<file path="config.mk">
export PLATFORM = ihp-sg13g2
export DESIGN_NAME = pwl_batch_buffer
export DESIGN_NICKNAME = d
export VERILOG_FILES = /design/src/rtl/pwl_buf_pkg.sv /design/src/rtl/pwl_batch_buffer_fifo.sv /design/src/rtl/pwl_batch_buffer.sv
export SDC_FILE = /design/constraint.sdc
export NUM_CORES = 2
export LEC_CHECK = 0
export BUFFER_PORTS_ARGS = -buffer_cell sg13g2_buf_2
export CAP_MARGIN = 10
export CORE_UTILIZATION = 40
export CTS_CLUSTER_DIAMETER = 60
export DETAILED_ROUTE_END_ITERATION = 16
export PLACE_DENSITY = 0.68
export SLEW_MARGIN = 25
export SYNTH_ARGS = -nofsm -noshare
export SYNTH_HDL_FRONTEND = slang
export SYNTH_SLANG_ARGS = --single-unit
</file>
<file path="constraint.sdc">
create_clock -name clk -period 2.8 [get_ports clk]
set_clock_uncertainty 0.05 [all_clocks]
set_input_delay 0.84 -clock clk [delete_from_list [all_inputs] [get_ports clk]]
set_output_delay 0.84 -clock clk [all_outputs]
set_load 0.05 [all_outputs]
</file>
<file path="src/rtl/pwl_buf_pkg.sv">
// Shared types and sizing for the PWL batch buffer.
// SAMPLE_WIDTH and BATCH_WIDTH are fixed here so every file agrees on batch_t.
package pwl_buf_pkg;

  localparam int SAMPLE_WIDTH  = 16;
  localparam int BATCH_WIDTH   = 256;
  localparam int BATCH_SAMPLES = BATCH_WIDTH / SAMPLE_WIDTH;

  typedef logic [BATCH_SAMPLES-1:0][SAMPLE_WIDTH-1:0] batch_t;

  typedef enum logic [1:0] {
    IDLE   = 2'd0,
    PRIME  = 2'd1,
    STREAM = 2'd2,
    FLUSH  = 2'd3
  } state_e;

endpackage

</file>
<file path="src/rtl/pwl_batch_buffer_fifo.sv">
// batch_fifo_sync: synchronous FIFO of batch_t with first-word-fall-through
// read data, occupancy count, full flag and a one-cycle flush.
module batch_fifo_sync
  import pwl_buf_pkg::*;
#(
  parameter int DEPTH = 8,
  parameter int CNT_W = $clog2(DEPTH) + 1
) (
  input  logic             clk,
  input  logic             rst,
  input  logic             flush,
  input  logic             wr_en,
  input  batch_t           wr_data,
  input  logic             rd_en,
  output batch_t           rd_data,
  output logic [CNT_W-1:0] count,
  output logic             full
);

  localparam int PTR_W = $clog2(DEPTH);

  batch_t           mem_q [DEPTH];
  logic [PTR_W-1:0] wr_ptr_q, wr_ptr_d;
  logic [PTR_W-1:0] rd_ptr_q, rd_ptr_d;
  logic [CNT_W-1:0] count_q, count_d;
  logic             wr_fire;
  logic             rd_fire;

  assign full    = (count_q == CNT_W'(DEPTH));
  assign count   = count_q;
  assign rd_data = mem_q[rd_ptr_q];

  // A full FIFO still takes a write when a read frees an entry the same cycle.
  always_comb begin
    rd_fire  = rd_en && (count_q != '0) && !flush;
    wr_fire  = wr_en && !flush && (!full || rd_fire);
    wr_ptr_d = wr_ptr_q;
    rd_ptr_d = rd_ptr_q;
    count_d  = count_q;
    if (flush) begin
      wr_ptr_d = '0;
      rd_ptr_d = '0;
      count_d  = '0;
    end else begin
      if (wr_fire) wr_ptr_d = wr_ptr_q + 1'b1;
      if (rd_fire) rd_ptr_d = rd_ptr_q + 1'b1;
      case ({wr_fire, rd_fire})
        2'b10:   count_d = count_q + 1'b1;
        2'b01:   count_d = count_q - 1'b1;
        default: count_d = count_q;
      endcase
    end
  end

  always_ff @(posedge clk) begin
    if (rst) begin
      wr_ptr_q <= '0;
      rd_ptr_q <= '0;
      count_q  <= '0;
    end else begin
      wr_ptr_q <= wr_ptr_d;
      rd_ptr_q <= rd_ptr_d;
      count_q  <= count_d;
    end
  end

  always_ff @(posedge clk) begin
    if (wr_fire) mem_q[wr_ptr_q] <= wr_data;
  end

endmodule

</file>
<file path="src/rtl/pwl_batch_buffer.sv">
// Elastic batch buffer between pwl_generator and the DAC0 stream: primes, streams,
// counts underflows. Optional PWL_BUF_IDLE_HOLD_EN repeats the last sample when empty.
//
// state  | meaning
// IDLE   | not streaming; FIFO accepts writes
// PRIME  | waiting for registered count >= PRIME_LEVEL
// STREAM | presenting batches to the DAC on valid/ready
// FLUSH  | one cycle: pointers and count cleared, writes ignored
module pwl_batch_buffer
  import pwl_buf_pkg::*;
#(
  parameter int FIFO_DEPTH      = 8,
  parameter int RDY_MARGIN      = 2,
  parameter int PRIME_LEVEL     = 4,
  parameter int UFLOW_CNT_WIDTH = 16
) (
  input  logic                                     clk,
  input  logic                                     rst,
  input  logic [BATCH_SAMPLES-1:0][SAMPLE_WIDTH-1:0] batch_in,
  input  logic                                     valid_batch_in,
  output logic                                     dac0_rdy,
  input  logic                                     run,
  input  logic                                     halt,
  output logic [BATCH_SAMPLES-1:0][SAMPLE_WIDTH-1:0] batch_out,
  output logic                                     valid_out,
  input  logic                                     ready_in,
  output logic                                     active,
  output logic                                     overflow,
  output logic [UFLOW_CNT_WIDTH-1:0]               underflow_cnt
);

  localparam int CNT_W = $clog2(FIFO_DEPTH) + 1;

  state_e                     state_q, state_d;
  logic                       overflow_q, overflow_d;
  logic [UFLOW_CNT_WIDTH-1:0] uflow_q, uflow_d;
  logic                       flush;
  logic                       rd_en;
  logic                       fifo_empty;
  logic                       fifo_full;
  logic [CNT_W-1:0]           fifo_count;
  batch_t                     fifo_data;
`ifdef PWL_BUF_IDLE_HOLD_EN
  logic [SAMPLE_WIDTH-1:0]    last_q, last_d;
`endif

  batch_fifo_sync #(.DEPTH(FIFO_DEPTH), .CNT_W(CNT_W)) u_fifo (
    .clk     (clk),
    .rst     (rst),
    .flush   (flush),
    .wr_en   (valid_batch_in),
    .wr_data (batch_in),
    .rd_en   (rd_en),
    .rd_data (fifo_data),
    .count   (fifo_count),
    .full    (fifo_full)
  );

  assign fifo_empty    = (fifo_count == '0);
  assign dac0_rdy      = (fifo_count < CNT_W'(FIFO_DEPTH - RDY_MARGIN));
  assign overflow      = overflow_q;
  assign underflow_cnt = uflow_q;

  always_comb begin
    state_d    = state_q;
    overflow_d = overflow_q;
    uflow_d    = uflow_q;
    flush      = 1'b0;
    valid_out  = 1'b0;
    active     = 1'b0;
    batch_out  = '0;
    case (state_q)
      IDLE: begin
        if (halt) begin
          state_d = FLUSH;
        end else if (run) begin
          state_d    = PRIME;
          overflow_d = 1'b0;
        end
      end
      PRIME: begin
        active = 1'b1;
        if (halt) state_d = FLUSH;
        else if (fifo_count >= CNT_W'(PRIME_LEVEL)) state_d = STREAM;
      end
      STREAM: begin
        active = 1'b1;
        if (!fifo_empty) begin
          valid_out = 1'b1;
          batch_out = fifo_data;
        end else begin
`ifdef PWL_BUF_IDLE_HOLD_EN
          valid_out = 1'b1;
          batch_out = {BATCH_SAMPLES{last_q}};
`endif
          if (ready_in && (uflow_q != {UFLOW_CNT_WIDTH{1'b1}})) uflow_d = uflow_q + 1'b1;
        end
        if (halt) state_d = FLUSH;
      end
      FLUSH: begin
        flush   = 1'b1;
        state_d = IDLE;
      end
      default: state_d = IDLE;
    endcase

    // Hold batches never pop the FIFO.
    rd_en = valid_out && ready_in && !fifo_empty;

    // A drop in the same cycle as run still reports, so set wins over clear.
    if (valid_batch_in && !flush && fifo_full && !rd_en) overflow_d = 1'b1;
  end

`ifdef PWL_BUF_IDLE_HOLD_EN
  always_comb begin
    last_d = last_q;
    if (flush) last_d = '0;
    else if (rd_en) last_d = fifo_data[BATCH_SAMPLES-1];
  end

  always_ff @(posedge clk) begin
    if (rst) last_q <= '0;
    else     last_q <= last_d;
  end
`endif

  always_ff @(posedge clk) begin
    if (rst) begin
      state_q    <= IDLE;
      overflow_q <= 1'b0;
      uflow_q    <= '0;
    end else begin
      state_q    <= state_d;
      overflow_q <= overflow_d;
      uflow_q    <= uflow_d;
    end
  end

endmodule

</file>
# Word-level counts from Yosys, hierarchy flattened

Memory sizes are Yosys's and may differ from the RTL's. A register that Yosys moved wholly into a read port is not among the register bits.
Index checks and enable logic that the tools add are counted.
W data, S select, Z words.

Memory bits (writable): 2048
Word-level logic and storage cells: 71
Bits in registers: 29
Input bits: 262
Memories: 1

Memories:

| name         | depth | width | read ports | clocked after memory_dff | wr ports | RTL line                    | RTL |
|---|---|---|---|---|---|---|---|
| u_fifo.mem_q | 8     | 256   | 1          | 1                        | 1        | pwl_batch_buffer_fifo.sv:22 | `batch_t mem_q [DEPTH];` |

Eq/ne operators: 11
$lt $le $gt $ge: 2
Muxes and demuxes: 21
Reduce and logical (&&, ||, !) cells: 25
Add/subtract/negate cells: 5

Operators by type and width:

| cell                    | number |
|---|---|
| $mux W256               | 2 |
| $add A16 B1 Y16 const B | 1 |
| $ne A16 B16 Y1 const B  | 1 |
| $mux W1                 | 10 |
| $mux W2                 | 5 |
| $logic_and A1 B1 Y1     | 9 |
| $reduce_and A3 Y1       | 3 |
| $pmux W2 S4             | 1 |
| $pmux W4 S2             | 1 |
| $add A3 B1 Y3 const B   | 2 |
| $eq A2 B2 Y1 const B    | 3 |
| $mux W3                 | 2 |
| $ne A3 B3 Y1 const B    | 2 |
| $reduce_bool A2 Y1      | 3 |
| $add A4 B1 Y4 const B   | 1 |
| $eq A2 B1 Y1 const B    | 2 |
| $eq A4 B4 Y1 const B    | 1 |
| $ge A4 B3 Y1 const B    | 1 |
| $logic_not A1 Y1        | 4 |
| $logic_not A4 Y1        | 1 |
| $lt A4 B3 Y1 const B    | 1 |
| $reduce_bool A4 Y1      | 1 |
| $reduce_or A2 Y1        | 2 |
| $sub A4 B1 Y4 const B   | 1 |
| 4 further kinds         | 4 |

# Depth between registers and ports, before layout

Depth after elaboration: 11
Depth in mapped cells: 11

# By module

A second synthesis with hierarchy kept.

Cells, all modules: 6031
Area, all modules: 179571.2 µm²

Modules (own cells, without submodules):

| module           | area an instance (µm²) | instances | cells an instance |
|---|---|---|---|
| batch_fifo_sync  | 174899.1               | 1         | 5611 |
| pwl_batch_buffer | 4672.1                 | 1         | 420 |

# Worst setup path after synthesis

OpenSTA, ideal clock, no wires.

Kind: register -> output
From: reg with a tool-made name
To: out batch_out[195] in the netlist's numbering
Slack: 0.660 ns
Buffers on the path: 4
Data arrival time: 1.250 ns
Cell stages (with the launch flop): 8
Cells stage by stage: dfrbpq_1 > buf_2 > buf_4 > buf_4 > buf_2 > mux4_1 > a21oi_1 > nor2_1

RTL lines:

| what      | RTL line               | RTL |
|---|---|---|
| to (decl) | pwl_batch_buffer.sv:24 | `output logic [BATCH_SAMPLES-1:0][SAMPLE_WIDTH-1:0] batch_out,` |

# Final worst setup path

From: reg u_fifo.count_q[3], in the netlist u_fifo.count[3]
To: reg uflow_q[14], in the netlist underflow_cnt[14]

Cells in the longest elaborated chain, start to end: 2

Ends and longest elaborated chain:

| what                               | RTL line                    | RTL |
|---|---|---|
| from (decl)                        | pwl_batch_buffer_fifo.sv:25 | `logic [CNT_W-1:0] count_q, count_d;` |
| from (signal assigned)             | pwl_batch_buffer_fifo.sv:63 | `count_q <= count_d;` |
| $logic_not A4 Y1                   | pwl_batch_buffer.sv:59      | `assign fifo_empty = (fifo_count == '0);` |
| $reduce_and A3 Y1 (no source line) | n/a                         |  |
| to (signal assigned)               | pwl_batch_buffer.sv:135     | `uflow_q <= uflow_d;` |
| to (decl)                          | pwl_batch_buffer.sv:36      | `logic [UFLOW_CNT_WIDTH-1:0] uflow_q, uflow_d;` |

Every way passes these cells.
A chain may end at the register's enable or synchronous reset.

==> tab_implementation.tex <==
\begin{tabular}{lr}
\hline
Metric & Value \\
\hline
\multicolumn{2}{l}{\textbf{Outcome}} \\
\quad Run status & complete, but fails checks \\
\quad Failing checks & max-fanout violations, negative setup slack \\
\multicolumn{2}{l}{\textbf{Timing}} \\
\quad Maximum operating frequency & between 300 and 400 MHz \\
\quad Final critical-path required period & roughly 2.9 ns \\
\quad Fin worst setup slack & -0.0826 ns \\
\quad Pins over their fanout limit & 1 \\
\quad Unrepaired setup endpoints after global routing & true \\
\quad Share of the cycle needed by the critical path after routing & 1.03 \\
\quad Number of slew-limit violations in the final report & 0 \\
\quad Worst slew margin relative to its limit & 0.800 \\
\quad Pin slew with the least headroom to its limit & between 0.5 and 0.6 ns \\
\quad Total negative slack for setup checks & -0.231 ns \\
\quad Hold Vio Cnt, Final & 0 \\
\quad Endpoints failing setup & 6 \\
\multicolumn{2}{l}{\textbf{Route}} \\
\quad Via density per instance & 5.84 \\
\quad DRC violation count after routing & 0 \\
\quad Final routed wire length divided by cell count & 36.2 um \\
\quad Top routing layer used & Metal5 \\
\quad Number of DRC markers in iteration 0 & 2148 \\
\quad Metal4 wire length & approximately 3.3 mm \\
\quad Total wire length after detailed routing & between 300 and 400 mm \\
\quad Routed wl Metal3 & $\sim$160 mm \\
\quad Router iterations before antenna repair & 5 \\
\quad Via Count & around 57000 \\
\quad Antenna Nets Post-Route & 0 \\
\quad Length of routed wiring on Metal2 & 188 mm \\
\multicolumn{2}{l}{\textbf{Setup path}} \\
\quad Critical path buffers and inverters & 24 \\
\quad Crit path arrival time & roughly 3.1 ns \\
\quad Critical path's most frequent cell & sg13g2\_buf\_1 \\
\quad Cell depth of the worst flop-to-flop path & 28 \\
\quad Type of the worst setup path & reg2reg \\
\quad Total number of cells along the worst setup path & 28 \\
\quad Critical path launch point & u\_fifo.count[3]\$\_SDFFE\_PP0P\_ \\
\quad Critical path launch point type & register \\
\quad Largest incremental delay on the critical path & between 0.2 and 0.25 ns \\
\quad Cell family with most CP delay & buffers and inverters \\
\quad Data required time of the worst path & roughly 3.1 ns \\
\quad Max Fanout on Critical Path & 8 \\
\quad End point of the critical path & underflow\_cnt[14]\$\_SDFFE\_PP0P\_ \\
\quad FF-to-FF Start & u\_fifo.count[3]\$\_SDFFE\_PP0P\_ \\
\quad Kind of end point of the critical path & register \\
\quad Reg-to-reg setup timing slack & -0.08 ns \\
\quad Critical R2R Capture & underflow\_cnt[14]\$\_SDFFE\_PP0P\_ \\
\quad Cell with the largest stage delay on the worst path & sg13g2\_or4\_1 \\
\multicolumn{2}{l}{\textbf{Floorplanning}} \\
\quad Initial standard-cell utilization of the core & 0.403 \\
\quad Well-Tap Cells & 0 \\
\quad Core outline area & $\sim$450000 um\^{}2 \\
\quad Row Count & between 150 and 200 \\
\quad Height of the chip & approximately 700 um \\
\quad Floorplan die area & just under 500000 um\^{}2 \\
\quad Die width & 705 um \\
\quad Top-level port count & 538 \\
\multicolumn{2}{l}{\textbf{Synthesis}} \\
\quad Dominant combinational cell family by area after synthesis & multiplexers \\
\quad Area fraction in and, or, nand and nor cells after synthesis & 0.0300 \\
\quad Average instance area after synthesis & 28.3 um\^{}2 \\
\quad Sequential-to-total area share from yosys stat & 0.568 \\
\quad Number of standard cells after synthesis & around 6300 \\
\quad Multiplexer fraction of the synthesized cell area & 0.317 \\
\quad Distinct cell type count after synthesis & 35 \\
\quad Compound-cell area share of the yosys netlist & 0.0146 \\
\quad Post-synthesis instance area & between 150000 and 200000 um\^{}2 \\
\quad Yosys warns & 1 \\
\quad Xor and xnor fraction of the mapped netlist area & 0.000404 \\
\quad Synth Flop Type & sg13g2\_dfrbpq\_1 \\
\quad Flip-flop and latch count after synthesis & 2080 \\
\multicolumn{2}{l}{\textbf{Clock tree}} \\
\quad Total number of clock tree sinks & roughly 2100 \\
\quad H-tree depth & 6 \\
\quad Worst-path clk slew & approximately 0.020 ns \\
\quad Clock latency reported for the late side of the worst-skew pair & between 0.4 and 0.5 ns \\
\quad Number of buffers inserted for hold repair after clock tree synthesis & 0 \\
\quad Total clock buffers created by CTS & between 300 and 400 \\
\quad Max clock buf depth & 4 \\
\quad Clock tree from TritonCTS & done \\
\quad Clock Root Buffer & sg13g2\_buf\_16 \\
\multicolumn{2}{l}{\textbf{Layout}} \\
\quad Area taken by multi-input logic gates & between 60000 and 70000 um\^{}2 \\
\quad Sequential standard cell area & 102000 um\^{}2 \\
\quad Number of nets in the finished design & roughly 9800 \\
\quad Finished layout cell area & 228000 um\^{}2 \\
\quad Filler instances & 22413 \\
\quad Most frequent cells in the layout & 2080 x sg13g2\_tiehi, 2076 x sg13g2\_dfrbpq\_1, 2055 x sg13g2\_mux2\_1, 539 x sg13g2\_buf\_16, 522 x sg13g2\_buf\_2 \\
\quad Ratio of cells with drive above 1 in the final layout & 0.231 \\
\quad Core Util, Final & 0.512 \\
\quad Layout overhead on the synthesized area & 27.0\% \\
\quad Most frequent standard cell in the layout excluding fill and tap cells & sg13g2\_tiehi \\
\multicolumn{2}{l}{\textbf{Job}} \\
\quad Number of max-cap violations & 0 \\
\multicolumn{2}{l}{\textbf{Global routing}} \\
\quad Number of antenna violations at the first check in global routing & 6 \\
\quad Largest net degree at the start of global routing & 17 \\
\quad Wire length of the first global-routing pass & roughly 510 mm \\
\quad Grt ovf & 0 \\
\quad Global-route total usage across every layer & 0.0872 \\
\quad Number of global-route vias before repair & between 60000 and 70000 \\
\multicolumn{2}{l}{\textbf{Min path}} \\
\quad Startpoint of the most critical hold path & underflow\_cnt[3]\$\_SDFFE\_PP0P\_ \\
\quad Path type of the worst min-delay path & reg2reg \\
\multicolumn{2}{l}{\textbf{Pwr}} \\
\quad Pwr dens & about 390 nW/um\^{}2 \\
\quad Cell Int Power & between 70 and 80 mW \\
\quad Switching power of the nets & between 15 and 20 mW \\
\quad Comb power frac & 0.101 \\
\quad Clock power share & 0.361 \\
\quad Switching power share of the total & 0.173 \\
\quad Static leakage & around 16000 nW \\
\quad Fraction of power consumed by sequential logic & 0.539 \\
\quad Worst-case vdd ir drop & 14.0 mV \\
\multicolumn{2}{l}{\textbf{Placement}} \\
\quad Port Buffer Count & approximately 540 \\
\quad Final HPWL DP & about 260 mm \\
\quad Area post-placement & roughly 200000 um\^{}2 \\
\quad Placer's final routability congestion estimate & about 0.50 \\
\hline
\end{tabular}
Yosys cell counts (2+ instances only):
master / count / area share
sg13g2_buf_8: 120 / 0.016
sg13g2_nand2_1: 7 / 0.00028
sg13g2_nor4_2: 7 / 0.00085
sg13g2_a21o_1: 2 / 0.00014
sg13g2_mux4_1: 512 / 0.11
sg13g2_and2_1: 9 / 0.00046
sg13g2_buf_1: 370 / 0.015
sg13g2_nor3_2: 3 / 0.00027
sg13g2_mux2_1: 2055 / 0.21
sg13g2_and4_1: 5 / 0.00040
sg13g2_buf_16: 125 / 0.032
sg13g2_a21oi_1: 272 / 0.014
sg13g2_dfrbpq_1: 2080 / 0.57
sg13g2_buf_2: 107 / 0.0054
sg13g2_nand2b_1: 2 / 0.00010
sg13g2_or3_1: 4 / 0.00028
sg13g2_nand3_1: 9 / 0.00046
sg13g2_nor4_1: 8 / 0.00049
sg13g2_nand4_1: 10 / 0.00061
sg13g2_nor2_1: 275 / 0.011
sg13g2_nor2b_1: 263 / 0.013
sg13g2_and3_1: 2 / 0.00014
sg13g2_or2_1: 3 / 0.00015
sg13g2_xor2_1: 2 / 0.00016
sg13g2_or4_1: 4 / 0.00032
sg13g2_xnor2_1: 3 / 0.00024
sg13g2_a221oi_1: 2 / 0.00016
sg13g2_inv_1: 14 / 0.00042
sg13g2_nor3_1: 13 / 0.00066
sg13g2_buf_4: 28 / 0.0023
sg13g2_o21ai_1: 10 / 0.00051
state kept, by name, summed over array words and instances, names as in the netlist, named ones only:
register         flops
state_q              2
u_fifo.rd_ptr_q      3
u_fifo.mem_q      2048
u_fifo.wr_ptr_q      3
overflow             1
underflow_cnt       16
u_fifo.count         4
cell type report:
cell class,count,share of cell area
antenna,1,0.0000239
clock buffer,432,0.0840
clock inverter,90,0.00268
inverter,14,0.000342
multi-input combinational,3485,0.297
sequential,2080,0.447
tie,2080,0.0663
timing repair buffer,1506,0.102
worst register-to-register path, delay by kind of cell (launching register included):
| kind | cells | stage delay, ns |
|---|---|---|
| AO/OA/AOI/OAI | 1 | 0.14 |
| buffers and inverters | 24 | 1.86 |
| flip-flops | 1 | 0.18 |
| AND/OR/NAND/NOR | 3 | 0.53 |
through the flow:
| stage | power [mW] | instances | worst slack [ns] | hold WS [ns] |
|---|---|---|---|---|
| after floorplan | 54.2 | 8409 | 0.660 | 0.243 |
| after global placement | 55.9 | 8997 | 0.0268 | 0.250 |
| after detailed placement | 56.2 | 9002 | -0.440 | 0.251 |
| after CTS | 89.0 | 9575 | -0.229 | 0.258 |
| after global routing | 91.6 | 9688 | -0.274 | 0.269 |
| final | 89.2 | 9688 | -0.0826 | 0.257 |
power by group through the flow:
stage	Clock (mW)	Combinational (mW)	Sequential (mW)
floorplan	0	6.54	47.7
global placement	0	7.74	48.2
detailed placement	0	7.84	48.3
CTS	32.3	8.57	48.0
global route	33.5	9.68	48.4
finish	32.2	8.98	48.0
metal layers:
metal | up-vias | global-route usage
Metal1 | 29653 | -
Metal4 | 4 | 0.000802
Metal2 | 26446 | 0.204
Metal5 | - | 0
Metal3 | 436 | 0.148
logic make-up after synthesis:
| kind of cell | after synthesis |
|---|---|
| AO/OA/AOI/OAI | 287 |
| flip-flops | 2080 |
| buffers and inverters | 764 |
| AND/OR/NAND/NOR | 626 |
| XOR/XNOR | 5 |
| multiplexers | 2567 |
| other | 1 |
worst min path at each step:
stage | endpoint | slack, ns | cells after the start
final | underflow_cnt[3]$_SDFFE_PP0P_ | 0.26 | 2
after floorplan | register | 0.24 | 2
after global placement | underflow_cnt[3]$_SDFFE_PP0P_ | 0.25 | 2
after global routing | u_fifo.mem_q[0][192]$_DFFE_PP_ | 0.27 | 1
after CTS | underflow_cnt[3]$_SDFFE_PP0P_ | 0.26 | 2
after detailed placement | underflow_cnt[3]$_SDFFE_PP0P_ | 0.25 | 2
repair_timing:
action	CTS	global route
setup endpoints to repair	257	257
gates resized for setup	1150	589
pin swaps	48	94
cloned	0	0
setup buffers	52	124
(Power assumes the default switching activity.)
